$ cat config.mk
export PLATFORM = asap7
export DESIGN_NAME = pipeline_hazard_ctrl_flat
export DESIGN_NICKNAME = d
export VERILOG_FILES = /design/src/rtl/pipeline_hazard_ctrl_if.sv /design/src/rtl/pipeline_hazard_ctrl.sv /design/src/flat_wrapper.sv
export SDC_FILE = /design/constraint.sdc
export NUM_CORES = 1
export LEC_CHECK = 0
export ABC_AREA = 1
export BUFFER_PORTS_ARGS = -buffer_cell BUFx3_ASAP7_75t_R
export CELL_PAD_IN_SITES_DETAIL_PLACEMENT = 0
export CELL_PAD_IN_SITES_GLOBAL_PLACEMENT = 1
export CORE_ASPECT_RATIO = 0.75
export CORE_UTILIZATION = 34
export CORNER = TC
export CTS_CLUSTER_SIZE = 40
export DETAILED_ROUTE_END_ITERATION = 16
export PLACE_DENSITY_LB_ADDON = 0.3
export SETUP_SLACK_MARGIN = 2.0
export SLEW_MARGIN = 10
export SYNTH_ARGS = -nofsm -noshare
export SYNTH_HDL_FRONTEND = slang
export SYNTH_SLANG_ARGS = --single-unit
$ cat constraint.sdc
# times in ps, capacitances in fF
create_clock -name clk -period 630 [get_ports clk]
set_clock_uncertainty 20 [all_clocks]
set_input_delay 31.5 -clock clk [delete_from_list [all_inputs] [get_ports clk]]
set_output_delay 31.5 -clock clk [all_outputs]
set_load 1 [all_outputs]
$ cat src/rtl/pipeline_hazard_ctrl_if.sv
// Hazard-control bundle between the pipeline datapath and pipeline_hazard_ctrl.
// master: datapath side (drives ID/EX status, consumes controls); slave: controller side.
interface pipeline_hazard_ctrl_if #(
  parameter int CNT_W = 16
);
  logic [4:0]       id_rs1;
  logic [4:0]       id_rs2;
  logic             id_uses_rs1;
  logic             id_uses_rs2;
  logic             ex_mem_read;
  logic             ex_reg_write;
  logic [4:0]       ex_rd;
  logic             ex_branch_taken;
  logic             mem_busy;
  logic             stats_clr;
  logic             pc_write_en;
  logic             ifid_write_en;
  logic             ifid_flush;
  logic             idex_bubble;
  logic             idex_flush;
  logic             pipe_freeze;
  logic [CNT_W-1:0] stall_count;
  logic [CNT_W-1:0] flush_count;

  modport master (
    output id_rs1,
    output id_rs2,
    output id_uses_rs1,
    output id_uses_rs2,
    output ex_mem_read,
    output ex_reg_write,
    output ex_rd,
    output ex_branch_taken,
    output mem_busy,
    output stats_clr,
    input  pc_write_en,
    input  ifid_write_en,
    input  ifid_flush,
    input  idex_bubble,
    input  idex_flush,
    input  pipe_freeze,
    input  stall_count,
    input  flush_count
  );

  modport slave (
    input  id_rs1,
    input  id_rs2,
    input  id_uses_rs1,
    input  id_uses_rs2,
    input  ex_mem_read,
    input  ex_reg_write,
    input  ex_rd,
    input  ex_branch_taken,
    input  mem_busy,
    input  stats_clr,
    output pc_write_en,
    output ifid_write_en,
    output ifid_flush,
    output idex_bubble,
    output idex_flush,
    output pipe_freeze,
    output stall_count,
    output flush_count
  );
endinterface

$ cat src/rtl/pipeline_hazard_ctrl.sv
// Stall/flush sequencer for the 5-stage LEGv8 pipeline.
// Ports: clk, reset_n (async active-low), bus (slave modport): ID/EX
// hazard inputs, branch, mem_busy, stats_clr in; PC/IF-ID/ID-EX
// write/bubble/flush/freeze controls and saturating counters out.
module pipeline_hazard_ctrl #(
  parameter int LOAD_STALL_CYCLES = 1,
  parameter int CNT_W             = 16
) (
  input  logic                   clk,
  input  logic                   reset_n,
  pipeline_hazard_ctrl_if.slave  bus
);

  typedef enum logic {
    RUN        = 1'b0,
    LOAD_STALL = 1'b1
  } state_e;

  localparam logic [3:0] REM_INIT =
    4'(LOAD_STALL_CYCLES - 1);
  localparam logic [CNT_W-1:0] CNT_MAX = '1;
  localparam logic [CNT_W-1:0] CNT_ONE = CNT_W'(1);

  state_e           state_q;
  state_e           state_d;
  logic [3:0]       rem_q;
  logic [3:0]       rem_d;
  logic [CNT_W-1:0] stall_q;
  logic [CNT_W-1:0] stall_d;
  logic [CNT_W-1:0] flush_q;
  logic [CNT_W-1:0] flush_d;

  logic hazard;
  logic rs1_hit;
  logic rs2_hit;
  logic sel_busy;
  logic sel_branch;
  logic sel_hold;
  logic sel_hazard;
  logic sel_normal;

  logic pc_we;
  logic ifid_we;
  logic ifid_fl;
  logic idex_bub;
  logic idex_fl;
  logic freeze;

  // X31 is XZR: a load "into" it never produces a value to wait for.
  always_comb begin
    rs1_hit = bus.id_uses_rs1 &&
              (bus.id_rs1 == bus.ex_rd);
    rs2_hit = bus.id_uses_rs2 &&
              (bus.id_rs2 == bus.ex_rd);
    hazard  = bus.ex_mem_read &&
              bus.ex_reg_write &&
              (bus.ex_rd != 5'd31) &&
              (rs1_hit || rs2_hit);
  end

  // Flatten the priority chain into one-hot selects.
  always_comb begin
    sel_busy   = bus.mem_busy;
    sel_branch = !bus.mem_busy &&
                 bus.ex_branch_taken;
    sel_hold   = !bus.mem_busy &&
                 !bus.ex_branch_taken &&
                 (state_q == LOAD_STALL);
    sel_hazard = !bus.mem_busy &&
                 !bus.ex_branch_taken &&
                 (state_q == RUN) &&
                 hazard;
    sel_normal = !bus.mem_busy &&
                 !bus.ex_branch_taken &&
                 (state_q == RUN) &&
                 !hazard;
  end

  always_comb begin
    pc_we    = 1'b1;
    ifid_we  = 1'b1;
    ifid_fl  = 1'b0;
    idex_bub = 1'b0;
    idex_fl  = 1'b0;
    freeze   = 1'b0;
    state_d  = state_q;
    rem_d    = rem_q;

    unique case (1'b1)
      sel_busy: begin
        pc_we   = 1'b0;
        ifid_we = 1'b0;
        freeze  = 1'b1;
      end
      sel_branch: begin
        ifid_fl = 1'b1;
        idex_fl = 1'b1;
        state_d = RUN;
        rem_d   = 4'd0;
      end
      sel_hold: begin
        pc_we    = 1'b0;
        ifid_we  = 1'b0;
        idex_bub = 1'b1;
        rem_d    = rem_q - 4'd1;
        if (rem_q == 4'd1) begin
          state_d = RUN;
        end
      end
      sel_hazard: begin
        pc_we    = 1'b0;
        ifid_we  = 1'b0;
        idex_bub = 1'b1;
        if (LOAD_STALL_CYCLES > 1) begin
          state_d = LOAD_STALL;
          rem_d   = REM_INIT;
        end
      end
      sel_normal: begin
        pc_we = 1'b1;
      end
    endcase

    // Held in reset: keep the pipe inert and flushed.
    if (!reset_n) begin
      pc_we    = 1'b0;
      ifid_we  = 1'b0;
      ifid_fl  = 1'b1;
      idex_bub = 1'b1;
      idex_fl  = 1'b1;
      freeze   = 1'b0;
    end
  end

  always_comb begin
    stall_d = stall_q;
    flush_d = flush_q;
    if (!pc_we && (stall_q != CNT_MAX)) begin
      stall_d = stall_q + CNT_ONE;
    end
    if (sel_branch && (flush_q != CNT_MAX)) begin
      flush_d = flush_q + CNT_ONE;
    end
    if (bus.stats_clr) begin
      stall_d = '0;
      flush_d = '0;
    end
  end

  always_ff @(posedge clk or negedge reset_n) begin
    if (!reset_n) begin
      state_q <= RUN;
      rem_q   <= 4'd0;
      stall_q <= '0;
      flush_q <= '0;
    end else begin
      state_q <= state_d;
      rem_q   <= rem_d;
      stall_q <= stall_d;
      flush_q <= flush_d;
    end
  end

  assign bus.pc_write_en   = pc_we;
  assign bus.ifid_write_en = ifid_we;
  assign bus.ifid_flush    = ifid_fl;
  assign bus.idex_bubble   = idex_bub;
  assign bus.idex_flush    = idex_fl;
  assign bus.pipe_freeze   = freeze;
  assign bus.stall_count   = stall_q;
  assign bus.flush_count   = flush_q;

endmodule
$ cat src/flat_wrapper.sv
// flat-port wrapper written by rule: the top's interface ports become plain ports
module pipeline_hazard_ctrl_flat 
#(
  parameter int LOAD_STALL_CYCLES = 1,
  parameter int CNT_W             = 16
)
  (clk, reset_n, bus_id_rs1, bus_id_rs2, bus_id_uses_rs1, bus_id_uses_rs2, bus_ex_mem_read, bus_ex_reg_write, bus_ex_rd, bus_ex_branch_taken, bus_mem_busy, bus_stats_clr, bus_pc_write_en, bus_ifid_write_en, bus_ifid_flush, bus_idex_bubble, bus_idex_flush, bus_pipe_freeze, bus_stall_count, bus_flush_count);
  pipeline_hazard_ctrl_if #(.CNT_W(CNT_W)) bus_i ();
  input  logic clk;
  input  logic reset_n;
  input wire logic [$bits(bus_i.id_rs1)-1:0] bus_id_rs1;
  input wire logic [$bits(bus_i.id_rs2)-1:0] bus_id_rs2;
  input wire logic [$bits(bus_i.id_uses_rs1)-1:0] bus_id_uses_rs1;
  input wire logic [$bits(bus_i.id_uses_rs2)-1:0] bus_id_uses_rs2;
  input wire logic [$bits(bus_i.ex_mem_read)-1:0] bus_ex_mem_read;
  input wire logic [$bits(bus_i.ex_reg_write)-1:0] bus_ex_reg_write;
  input wire logic [$bits(bus_i.ex_rd)-1:0] bus_ex_rd;
  input wire logic [$bits(bus_i.ex_branch_taken)-1:0] bus_ex_branch_taken;
  input wire logic [$bits(bus_i.mem_busy)-1:0] bus_mem_busy;
  input wire logic [$bits(bus_i.stats_clr)-1:0] bus_stats_clr;
  output wire logic [$bits(bus_i.pc_write_en)-1:0] bus_pc_write_en;
  output wire logic [$bits(bus_i.ifid_write_en)-1:0] bus_ifid_write_en;
  output wire logic [$bits(bus_i.ifid_flush)-1:0] bus_ifid_flush;
  output wire logic [$bits(bus_i.idex_bubble)-1:0] bus_idex_bubble;
  output wire logic [$bits(bus_i.idex_flush)-1:0] bus_idex_flush;
  output wire logic [$bits(bus_i.pipe_freeze)-1:0] bus_pipe_freeze;
  output wire logic [$bits(bus_i.stall_count)-1:0] bus_stall_count;
  output wire logic [$bits(bus_i.flush_count)-1:0] bus_flush_count;
  assign bus_i.id_rs1 = bus_id_rs1;
  assign bus_i.id_rs2 = bus_id_rs2;
  assign bus_i.id_uses_rs1 = bus_id_uses_rs1;
  assign bus_i.id_uses_rs2 = bus_id_uses_rs2;
  assign bus_i.ex_mem_read = bus_ex_mem_read;
  assign bus_i.ex_reg_write = bus_ex_reg_write;
  assign bus_i.ex_rd = bus_ex_rd;
  assign bus_i.ex_branch_taken = bus_ex_branch_taken;
  assign bus_i.mem_busy = bus_mem_busy;
  assign bus_i.stats_clr = bus_stats_clr;
  assign bus_pc_write_en = bus_i.pc_write_en;
  assign bus_ifid_write_en = bus_i.ifid_write_en;
  assign bus_ifid_flush = bus_i.ifid_flush;
  assign bus_idex_bubble = bus_i.idex_bubble;
  assign bus_idex_flush = bus_i.idex_flush;
  assign bus_pipe_freeze = bus_i.pipe_freeze;
  assign bus_stall_count = bus_i.stall_count;
  assign bus_flush_count = bus_i.flush_count;
  pipeline_hazard_ctrl #(.LOAD_STALL_CYCLES(LOAD_STALL_CYCLES), .CNT_W(CNT_W)) u_core (.clk(clk), .reset_n(reset_n), .bus(bus_i));
endmodule
==> reports/metrics.yaml, run 1 <==
logic_synthesis:
  syn_inst: 301
  synth_top_area_share_pct: 31.3
  synth_area_leaders: "DFFASRHQNx1 31%, NAND2x1 12%, XOR2x2 9.9%, NOR2x1 9.3%, AOI21x1 6.9%"
  yosysUniqueCellTypes: 30
  synth_top_flop_cell: "DFFASRHQNx1"
  synth-seq-cells: 32
  synthArstFlopShare_pct: 100
  yosysSeqAreaShare_pct: 31.3
  syn_avg_cell_area_sq_um: 0.129
  syn_area_sq_um: 38.7
  yosysWarningCount: 1
  synth_area_leader_cell: "DFFASRHQNx1"
floorplan:
  placementRows: 33
  dieWidth_microns: 14.3
  initial_core_util_pct: 35.4
  die-area_sq_um: 161
  die_y_microns: 11.2
  design.portCount: 62
  design.core.area_sq_um: 109
timing:
  whs_ps: 4.26
  rsz0062_at_grt: "false"
  setup_ws_ps: 278
  max_clock_freq_mhz: 2840
  slew_headroom_pct: 35.9
  post-route-period-util_pct: 55.8
  min_period_ps: 352
  hold_viol_final: 0
  tns_ps: 0
  worst_slew_pin_slew_ps: 205
  setup_violations: 0
  report.final.slew_viol_count: 0
place:
  port_buffers: 61
  gp_congestion: 0.536
  dp_hpwl_microns: 600
  post-place-ws_ps: 261
power_and_ir_drop:
  p_sw_share_pct: 39.5
  ir_worst_vdd_v: 0.000926
  power_frac_seq_pct: 37.3
  p_per_area_nw_per_um2: 2710
  power_switching_mw: 0.0508
  p_int_mw: 0.0779
  comb_power_share_pct: 36.8
  clockPowerShare_pct: 25.9
  leakagePower_nw: 35.8
route:
  postRouteWirelength_microns: 747
  wl_per_cell_microns: 1.62
  ant_nets: 0
  drt-initial-drc-count: 36
  drcViolationCount: 0
  vias: 2711
  drt_first_pass_iters: 3
  via_per_inst: 5.89
clock_tree:
  clock-sinks: 32
  clk_latency_ps: 54
  post-cts-setup-buffers: 0
  htree_levels: 2
  cts_tree: "built"
  tritoncts.num_buffers: 5
  path_clk_slew_ps: 20
  cts_max_path_buffers: 2
  clock-root-buffer: "BUFx4"
global_routing:
  grt_usage_pct: 5.92
  gr-total-overflow: 0
  grt_max_degree: 33
  grt_pass1_wl_microns: 1220
  grt_pass1_vias: 2636
critical_path:
  end_kind: "register"
  cp_slowest_cell: "DFFASRHQNx1"
  path_cells: "NOR3x2, NAND3x2, NOR3x2, NAND2x2, NOR2x2, OAI21x1, NOR2x1, NOR2x1"
  worstPathArrival_ps: 369
  critical_path_class: "register to register"
  cp-start-kind: "register"
  max_stage_delay_ps: 88
  cp_max_fo: 7
  cp_data_required_time_ps: 647
worst_hold_path:
  hold_path_class: "primary input to register"
layout:
  antenna_cells: 0
  finalNetCount: 420
  syn2layout_area_growth_pct: 22.6
  drive_gt1_share_pct: 30.2
status:
  status: "finished, final reports clean"
flow_run:
  drv_cap: 0
==> Yosys cell counts (2+ instances only) <==
cell type	instances
AOI21x1	23
OA21x2	4
NAND2x1	53
NOR2x1	41
BUFx2	5
NAND2x2	2
XOR2x2	24
OAI21x1	21
NOR3x1	6
INVx1	50
AND2x2	5
AND3x1	5
AOI22x1	2
DFFASRHQNx1	32
INVx2	2
NOR2x2	5
NAND3x1	4
XNOR2x2	2
NOR3x2	2
AND4x1	3
==> metal layers <==
metal  track usage (%)  vias to the layer above  routed length, microns
M5                2.28                        0                      47
M3                9.92                      137                     308
M6                   0                        0                       0
M2                14.8                     1452                     333
M4                2.16                       48                      57
M1                   -                     1074                       -
M7                   0                        -                       0
==> kinds of logic (layout without fill, tap and decap cells) <==
family	after synthesis	in the layout	share of synthesized area, %
AOI/OAI and AO/OA	52	52	15.7
and+or+nand+nor	129	129	34.1
other	1	32	0.113
buffers and inverters	61	123	7.91
xor gates and xnor gates	26	26	10.8
DFF	32	32	31.3
==> state kept, by name, indices dropped and copies added, names as in the netlist <==
register and count:
u_core.bus.stall_count 16, u_core.bus.flush_count 16
==> area by class of cell <==
class	instances	area, sq um
fill	594	61.8
timing repair buffer	64	5.55
inverter	54	2.46
multi-input combinational	207	23.5
tie	32	1.40
clock buffer	5	0.510
sequential	32	12.1
tap	66	1.92
==> power groups by stage <==
| stage | registers, mW | clock network [mW] | logic, mW |
|---|---|---|---|
| floorplan | 0.0466 | 0 | 0.0376 |
| global placement | 0.0491 | 0 | 0.0472 |
| detailed placement | 0.0492 | 0 | 0.0474 |
| CTS | 0.0481 | 0.0342 | 0.0479 |
| global route | 0.0485 | 0.0359 | 0.0501 |
| finish | 0.0480 | 0.0333 | 0.0474 |
==> cells in the final DEF, fill, tap and decap left out <==
cell type    instances
NAND2x1             53
TIEHIx1             32
BUFx2                3
INVx1               50
NOR3x2               2
OA21x2               4
AOI21x1             23
INVx3                1
NOR3x1               6
NAND2x2              2
XOR2x2              24
OAI21x1             21
AND3x1               5
OR3x1                1
NAND3x2              1
XNOR2x2              2
AO21x1               1
BUFx4                5
INVx4                1
NAND3x1              4
BUFx3               61
INVx2                2
AND4x1               3
AOI22x1              2
AOI211x1             1
AND3x4               1
NOR2x1              41
NOR2x2               5
AND2x2               5
DFFASRHQNx1         32
==> path summary, 6_finish.rpt <==
kind / from / to / slack [ps] / cells after the start
worst max-delay path: u_core.bus.stall_count[0]$_DFFE_PN0P_ / u_core.bus.stall_count[14]$_DFFE_PN0P_ / 278 / 8
worst min-delay path: bus_stats_clr / u_core.bus.stall_count[15]$_DFFE_PN0P_ / 4 / 3
worst max register to register: u_core.bus.stall_count[0]$_DFFE_PN0P_ / u_core.bus.stall_count[14]$_DFFE_PN0P_ / 278 / 8
worst min register to register: u_core.bus.flush_count[5]$_DFFE_PN0P_ / u_core.bus.flush_count[5]$_DFFE_PN0P_ / 41 / 1
max in group asynchronous: reset_n / u_core.bus.stall_count[1]$_DFFE_PN0P_ / 535 / 3
min in group asynchronous: reset_n / u_core.bus.flush_count[5]$_DFFE_PN0P_ / 18 / 3
==> metrics by stage <==
| stage | utilization, % | cell area, sq um | instances | power [mW] |
|---|---|---|---|---|
| 2_1_floorplan | - | 40.1 | 332 | 0.0842 |
| 3_3_place_gp | 42.8 | 46.7 | 452 | 0.0963 |
| 3_5_place_dp | 42.8 | 46.7 | 452 | 0.0966 |
| 4_1_cts | 43.4 | 47.4 | 460 | 0.130 |
| 5_1_grt | 43.4 | 47.4 | 460 | 0.134 |
| 6_report | 43.4 | 47.4 | 460 | 0.129 |
==> what timing repair did <==
action | 4_1_cts | 5_1_grt
hold buffers | 3 | 0
hold endpoints to repair | 44 | 0
gates resized for setup | 0 | 0
==> critical path, delay by kind of cell, from the launching register on <==
kind            cells  cell delay (ps)
simple gates        7              177
compound gates      1               44
flops               1               88
No activity file was read; power rests on OpenSTA's default activity.
==> inputs of run 2 (changes only) <==
--- a/config.mk
+++ b/config.mk
@@ -5,7 +5,7 @@
 export SDC_FILE = /design/constraint.sdc
 export NUM_CORES = 1
 export LEC_CHECK = 0
-export ABC_AREA = 1
+export ABC_AREA = 0
 export BUFFER_PORTS_ARGS = -buffer_cell BUFx3_ASAP7_75t_R
 export CELL_PAD_IN_SITES_DETAIL_PLACEMENT = 0
 export CELL_PAD_IN_SITES_GLOBAL_PLACEMENT = 1
==> constraint.sdc (replaced) <==
# times in ps, capacitances in fF
create_clock -name clk -period 310 [get_ports clk]
set_clock_uncertainty 20 [all_clocks]
set_input_delay 15.5 -clock clk [delete_from_list [all_inputs] [get_ports clk]]
set_output_delay 15.5 -clock clk [all_outputs]
set_load 1 [all_outputs]
==> run 2 against run 1 <==
- the flow now finishes with violations (negative hold slack, negative setup slack)
- register-to-register slack worse by 290 ps
- cell count down 9.3%
- synthesized cell count down 28%
- sequential share of layout area up 2.7 points
- total power up 70%
- combinational power up 21%
- global-route usage up 0.59 points
- critical path type unchanged
- highest routed layer unchanged
==> reports/metrics.yaml, run 2 <==
status:
  status: "finished with violations"
  failed_checks: "negative hold slack, negative setup slack"
floorplan:
  die_y_microns: 10.0  # -11%
  initial_core_util_pct: 35.0  # -0.41 points
  placementRows: 29  # -12%
  design.core.area_sq_um: 83.7  # -23%
  die-area_sq_um: 128  # -21%
  dieWidth_microns: 12.7  # -11%
  design.portCount: 62  # unchanged
logic_synthesis:
  yosysUniqueCellTypes: 28  # -6.7%
  synth_top_flop_cell: "DFFASRHQNx1"
  syn_area_sq_um: 29.3  # -24%
  synthArstFlopShare_pct: 100  # unchanged
  synthTopCellsByCount: "35 x INVx1, 32 x DFFASRHQNx1, 16 x XNOR2x2"
  syn_avg_cell_area_sq_um: 0.134  # +4.6%
  synth_area_leader_cell: "DFFASRHQNx1"
  synth_area_leaders: "DFFASRHQNx1 41%, XNOR2x2 8.8%, INVx1 5.2%, NAND2x1 4.5%, AND2x2 3.9%"
  yosysWarningCount: 1  # unchanged
  yosysMostFrequentCell: "INVx1"
  synth-seq-cells: 32  # unchanged
  synth_top_area_share_pct: 41.4  # +10 points
  syn_inst: 218  # -28%
  yosysSeqAreaShare_pct: 41.4  # +10 points
critical_path:
  worstPathArrival_ps: 341  # -28 ps
  reg2reg_from: "u_core.bus.flush_count[1]$_DFFE_PN0P_"
  startpoint: "u_core.bus.flush_count[1]$_DFFE_PN0P_"
  end_kind: "register"
  cp-start-kind: "register"
  path_buf_inv: 0  # unchanged
  max_stage_delay_ps: 63  # -24 ps
  critical_path_class: "register to register"
  path_cells: "OR5x1, OR4x1, OR2x2, OR4x1, OR3x1, AOI21x1"
  cp_slowest_cell: "DFFASRHQNx1"
  crit_top_cell: "OR4x1"
  critPathTopFamily: "simple AND/OR/NAND/NOR gates"
  cp_max_fo: 4  # -3
  cp_data_required_time_ps: 328  # -319 ps
global_routing:
  gr-total-overflow: 0  # unchanged
  grt_max_degree: 33  # unchanged
  grt_usage_pct: 6.51  # +0.59 points
  grt_pass1_vias: 2417  # -8.3%
  grt_pass1_wl_microns: 1090  # -11%
layout:
  drive_gt1_share_pct: 48.7  # +19 points
  utilization_pct: 51.3  # +7.8 points
  nFillCells: 475  # -20%
  syn2layout_area_growth_pct: 46.4
  finalNetCount: 382  # -9.0%
  final_common_cell: "BUFx3"
  final_area_sq_um: 42.9  # -9.5%
  antenna_cells: 0  # unchanged
  mostFrequentLayoutCells: "99 x BUFx3, 35 x INVx1, 32 x DFFASRHQNx1, 32 x TIEHIx1, 16 x XNOR2x2"
timing:
  report.final.slew_viol_count: 0  # unchanged
  hold_viol_final: 5  # +5
  post-route-period-util_pct: 104  # +48 points
  worst_slew_pin_slew_ps: 100  # -105 ps
  setup_violations: 18  # +18
  slew_headroom_pct: 68.6  # +33 points
  min_period_ps: 323  # -28.4 ps
  setup_ws_ps: -13.3  # -292 ps
  max_clock_freq_mhz: 3090  # +8.8%
  rsz0062_at_grt: "true"
  whs_ps: -45.1  # -49.4 ps
worst_hold_path:
  hold_path_class: "primary input to register"
  hp-start: "bus_stats_clr"
route:
  via_per_inst: 5.94  # +0.79%
  drt-initial-drc-count: 23  # -36%
  drcViolationCount: 0  # unchanged
  wl_per_cell_microns: 1.61  # -1.1%
  postRouteWirelength_microns: 670  # -10%
  vias: 2477  # -8.6%
  drt_first_pass_iters: 2  # -1
  ant_nets: 0  # unchanged
clock_tree:
  path_clk_slew_ps: 22  # +2 ps
  cts_max_path_buffers: 2  # unchanged
  htree_levels: 2  # unchanged
  clk_latency_ps: 55  # about the same
  holdBufCountCts: 6  # +3
  cts_tree: "built"
  tritoncts.num_buffers: 5  # unchanged
  clock-root-buffer: "BUFx4"
  clock-sinks: 32  # unchanged
power_and_ir_drop:
  leakagePower_nw: 39.7  # +11%
  p_total_mw: 0.219  # +70%
  p_per_area_nw_per_um2: 5100  # +88%
  ir_worst_vdd_v: 0.00246  # +170%
flow_run:
  drv_cap: 0  # unchanged
place:
  gp_congestion: 0.519  # -3.1%
  place_area_sq_um: 40.3  # -14%
  port_buffers: 61  # unchanged
  dp_hpwl_microns: 522  # -13%
==> run 2: cell types whose count changed after synthesis, sizes merged, moves of 14 or more <==
cell	delta
NOR2	-35
NAND2	-40
XNOR2	+14
INV	-19
XOR2	-24
AOI21	-19
==> run 2: final cells by class <==
class	instances	area [sq um]	share of cell area, %
Clock inverter	1	0.0729	0.170
Tap cell	58	1.69	3.94
Timing Repair Buffer	110	9.75	22.7
Multi-Input combinational cell	142	15.6	36.3
Sequential cell	32	12.1	28.3
Tie cell	32	1.40	3.26
Inverter	35	1.53	3.57
Clock buffer	7	0.787	1.83
==> run 2: stage by stage <==
stage	setup WS [ps]	std cells	setup TNS, ps
2_1_floorplan	-35.3	249	-484
3_3_place_gp	-21.7	394	-61.8
3_5_place_dp	-25.3	394	-111
4_1_cts	-18.9	413	-114
5_1_grt	-19.3	417	-252
6_report	-13.3	417	-102
==> run 2: metal layers <==
| metal | wire length (microns) | GRT usage, % |
|---|---|---|
| M7 | 0 | 0 |
| M6 | 0 | 0 |
| M5 | 35 | 2.45 |
| M4 | 68 | 2.45 |
| M3 | 293 | 11.9 |
| M2 | 273 | 15.1 |
==> run 2: cells by family after synthesis <==
group | share of synthesized area (%)
other | 0.149
AOI/OAI and AO/OA | 14.6
buffers and inverters | 7.41
xor gates and xnor gates | 8.75
and+or+nand+nor | 27.7
DFF | 41.4
==> run 2: timing repair <==
| action | 4_1_cts | 5_1_grt |
|---|---|---|
| pin swaps | 19 | 15 |
| cloned | 1 | 0 |
| setup buffers | 4 | 4 |
| setup endpoints to repair | 19 | 30 |
| resized for setup | 5 | 5 |
| endpoints found under the hold margin | 38 | 5 |
==> run 2: path summary, 6_finish.rpt <==
path	to	slack [ps]	cells after the start
max	u_core.bus.flush_count[15]$_DFFE_PN0P_	-13	6
min	u_core.bus.stall_count[15]$_DFFE_PN0P_	-45	2
max reg2reg	u_core.bus.flush_count[15]$_DFFE_PN0P_	-13	6
min reg2reg	u_core.bus.stall_count[15]$_DFFE_PN0P_	39	1
max in group asynchronous	u_core.bus.stall_count[6]$_DFFE_PN0P_	177	7
min in group asynchronous	u_core.bus.stall_count[13]$_DFFE_PN0P_	15	6
==> run 2: worst register-to-register path, stage delays in order, from the launching register on <==
cell and delay [ps]:
DFFASRHQNx1 63, OR5x1 56, OR4x1 40, OR2x2 28, OR4x1 47, OR3x1 39, AOI21x1 14
==> run 2: where the power goes <==
part           internal, mW  switching (mW)  total [mW]  leakage, nW
Clock                0.0470          0.0433      0.0904         1.05
Combinational        0.0300          0.0273      0.0573         34.1
Sequential           0.0702         0.00100      0.0712         4.54
==> inputs of run 3 (changes only) <==
--- a/config.mk
+++ b/config.mk
@@ -6,7 +6,6 @@
 export NUM_CORES = 1
 export LEC_CHECK = 0
 export ABC_AREA = 0
-export BUFFER_PORTS_ARGS = -buffer_cell BUFx3_ASAP7_75t_R
 export CELL_PAD_IN_SITES_DETAIL_PLACEMENT = 0
 export CELL_PAD_IN_SITES_GLOBAL_PLACEMENT = 1
 export CORE_ASPECT_RATIO = 0.75
@@ -14,6 +13,7 @@
 export CORNER = TC
 export CTS_CLUSTER_SIZE = 40
 export DETAILED_ROUTE_END_ITERATION = 16
+export DONT_BUFFER_PORTS = 1
 export PLACE_DENSITY_LB_ADDON = 0.3
 export SETUP_SLACK_MARGIN = 2.0
 export SLEW_MARGIN = 10
==> run 3 against run 2 <==
- the run still ends with negative hold slack, negative setup slack unresolved
- cell count shrank 17%
- largest power group unchanged
- combinational power is 28% lower
- critical path depth unchanged
- via count decreased by 11%
- critical endpoint unchanged
==> reports/metrics.yaml, run 3 (same netlist as run 2, synthesis figures left out) <==
route:
  ant_nets: 0  # unchanged
  drt-initial-drc-count: 33  # +43%
  vias: 2212  # -11%
  via_per_inst: 6.36  # +7.0%
  drt_first_pass_iters: 3  # +1
  postRouteWirelength_microns: 640  # -4.5%
  drcViolationCount: 0  # unchanged
  wl_per_cell_microns: 1.84  # +14%
critical_path:
  cp_max_fo: 4  # unchanged
  cp_data_required_time_ps: 328  # about the same
  r2r_setup_slack_ps: -17  # -3 ps
  reg2reg_from: "u_core.bus.flush_count[0]$_DFFE_PN0P_"
  worstPathArrival_ps: 345  # +4 ps
  cp-start-kind: "register"
  end_kind: "register"
  critical_path_class: "register to register"
  reg2reg_to: "u_core.bus.flush_count[15]$_DFFE_PN0P_"
  rr_worst_depth: 6  # unchanged
timing:
  setup_ws_ps: -16.8  # -3.47 ps
  hold_viol_final: 12  # +7
  slew_headroom_pct: 44.8  # -24 points
  report.final.slew_viol_count: 0  # unchanged
  rsz0062_at_grt: "true"
  setup_violations: 18  # unchanged
  whs_ps: -69.4  # -24.2 ps
  min_period_ps: 327  # +3.47 ps
  max_clock_freq_mhz: 3060  # -1.1%
  post-route-period-util_pct: 105  # +1.1 points
  worst_slew_pin_slew_ps: 177  # +76.2 ps
layout:
  final_common_cell: "INVx1"
  drive_gt1_share_pct: 35.2  # -14 points
  seq_area_sq_um: 12.1  # unchanged
  syn2layout_area_growth_pct: 25.0
  mostFrequentLayoutCells: "35 x INVx1, 33 x BUFx3, 32 x DFFASRHQNx1, 32 x TIEHIx1, 16 x XNOR2x2"
  nFillCells: 445  # -6.3%
  multi_input_area_sq_um: 15.4  # -0.94%
  utilization_pct: 43.8  # -7.5 points
  final_area_sq_um: 36.7  # -15%
  finalNetCount: 313  # -18%
  antenna_cells: 0  # unchanged
global_routing:
  gr-total-overflow: 0  # unchanged
  grt_max_degree: 33  # unchanged
  grt_usage_pct: 6.29  # -0.22 points
  grt_pass1_wl_microns: 1020  # -6.0%
  grt_pass1_vias: 2099  # -13%
clock_tree:
  htree_levels: 2  # unchanged
  cts_max_path_buffers: 2  # unchanged
  clk_latency_ps: 55  # about the same
  tritoncts.num_buffers: 5  # unchanged
  clock-sinks: 32  # unchanged
  cts_tree: "built"
  clock-root-buffer: "BUFx4"
  path_clk_slew_ps: 21  # about the same
worst_hold_path:
  hp-start: "bus_stats_clr"
  min_to: "u_core.bus.flush_count[2]$_DFFE_PN0P_"
  hold_path_class: "primary input to register"
  hold_depth: 1  # -1
floorplan:
  placementRows: 29  # unchanged
  initial_core_util_pct: 35.0  # unchanged
  die_y_microns: 10.0  # unchanged
  dieWidth_microns: 12.7  # unchanged
  design.core.area_sq_um: 83.7  # unchanged
  design.portCount: 62  # unchanged
  die-area_sq_um: 128  # unchanged
status:
  failed_checks: "negative hold slack, negative setup slack"
  status: "finished with violations"
power_and_ir_drop:
  ir_worst_vdd_v: 0.00217  # -12%
  p_per_area_nw_per_um2: 5510  # +8.1%
  leakagePower_nw: 29.2  # -26%
  p_total_mw: 0.202  # -7.8%
place:
  port_buffers: 0  # -100%
  post-place-ws_ps: -26.5  # -1.19 ps
  gp_congestion: 0.506  # -2.4%
  place_area_sq_um: 34.7  # -14%
  dp_hpwl_microns: 478  # -8.4%
flow_run:
  drv_cap: 0  # unchanged
==> run 3: stage by stage <==
| step | instances | setup TNS, ps |
|---|---|---|
| floorplan | 249 | -484 |
| global placement | 330 | -121 |
| detailed placement | 330 | -173 |
| CTS | 346 | -150 |
| global route | 348 | -331 |
| finish | 348 | -128 |
==> run 3: worst max path at each step <==
| stage | slack [ps] | start | cells past startpoint | endpoint |
|---|---|---|---|---|
| after detailed placement | -26 | u_core.bus.flush_count[0]$_DFFE_PN0P_ | 6 | u_core.bus.flush_count[15]$_DFFE_PN0P_ |
| after global routing | -23 | u_core.bus.flush_count[0]$_DFFE_PN0P_ | 6 | u_core.bus.flush_count[15]$_DFFE_PN0P_ |
| after CTS | -23 | u_core.bus.flush_count[1]$_DFFE_PN0P_ | 6 | u_core.bus.flush_count[15]$_DFFE_PN0P_ |
| after global placement | -20 | u_core.bus.flush_count[0]$_DFFE_PN0P_ | 6 | u_core.bus.flush_count[15]$_DFFE_PN0P_ |
| final | -17 | u_core.bus.flush_count[0]$_DFFE_PN0P_ | 6 | u_core.bus.flush_count[15]$_DFFE_PN0P_ |
| after floorplan | -35 | u_core.bus.flush_count[0]$_DFFE_PN0P_ | 6 | u_core.bus.flush_count[15]$_DFFE_PN0P_ |
==> run 3: timing repair <==
action | 4_1_cts | 5_1_grt
gates resized for setup | 3 | 4
endpoints found under the hold margin | 42 | 7
hold buffers | 5 | 1
pin swaps | 17 | 11
endpoints found under the setup margin | 22 | 32
setup buffers | 2 | 2
gates cloned | 1 | 0
==> run 3: cell type report <==
cell class                      instances  area share [%]
Multi-Input combinational cell        142            42.1
Sequential cell                        32            33.1
Timing Repair Buffer                   41            9.86
Tap cell                               58            4.61
Inverter                               35            4.18
Tie cell                               32            3.82
Clock buffer                            7            2.15
Clock inverter                          1           0.199
==> run 3: power by group <==
| group | total [mW] | switching [mW] | internal (mW) |
|---|---|---|---|
| Sequential | 0.0713 | 0.00105 | 0.0702 |
| Clock | 0.0895 | 0.0425 | 0.0470 |
| Combinational | 0.0411 | 0.0220 | 0.0191 |
| Total | 0.202 | 0.0655 | 0.136 |
==> run 3: per-layer routing <==
layer / share of wire [%] / up-vias / global-route usage, % / wire (microns)
M1: - / 833 / - / -
M2: 39 / 1186 / 14.5 / 252
M3: 43 / 143 / 11.2 / 273
M4: 12 / 50 / 2.76 / 74
M7: 0 / - / 0 / 0
M6: 0 / 0 / 0 / 0
M5: 6.1 / 0 / 2.45 / 39
==> run 3: worst max-delay path, cell delays in order, from the launching register on <==
cell	delay, ps
DFFASRHQNx1	63
OR5x1	53
OR4x1	47
OR2x2	29
OR4x1	46
OR3x1	39
AOI21x1	13
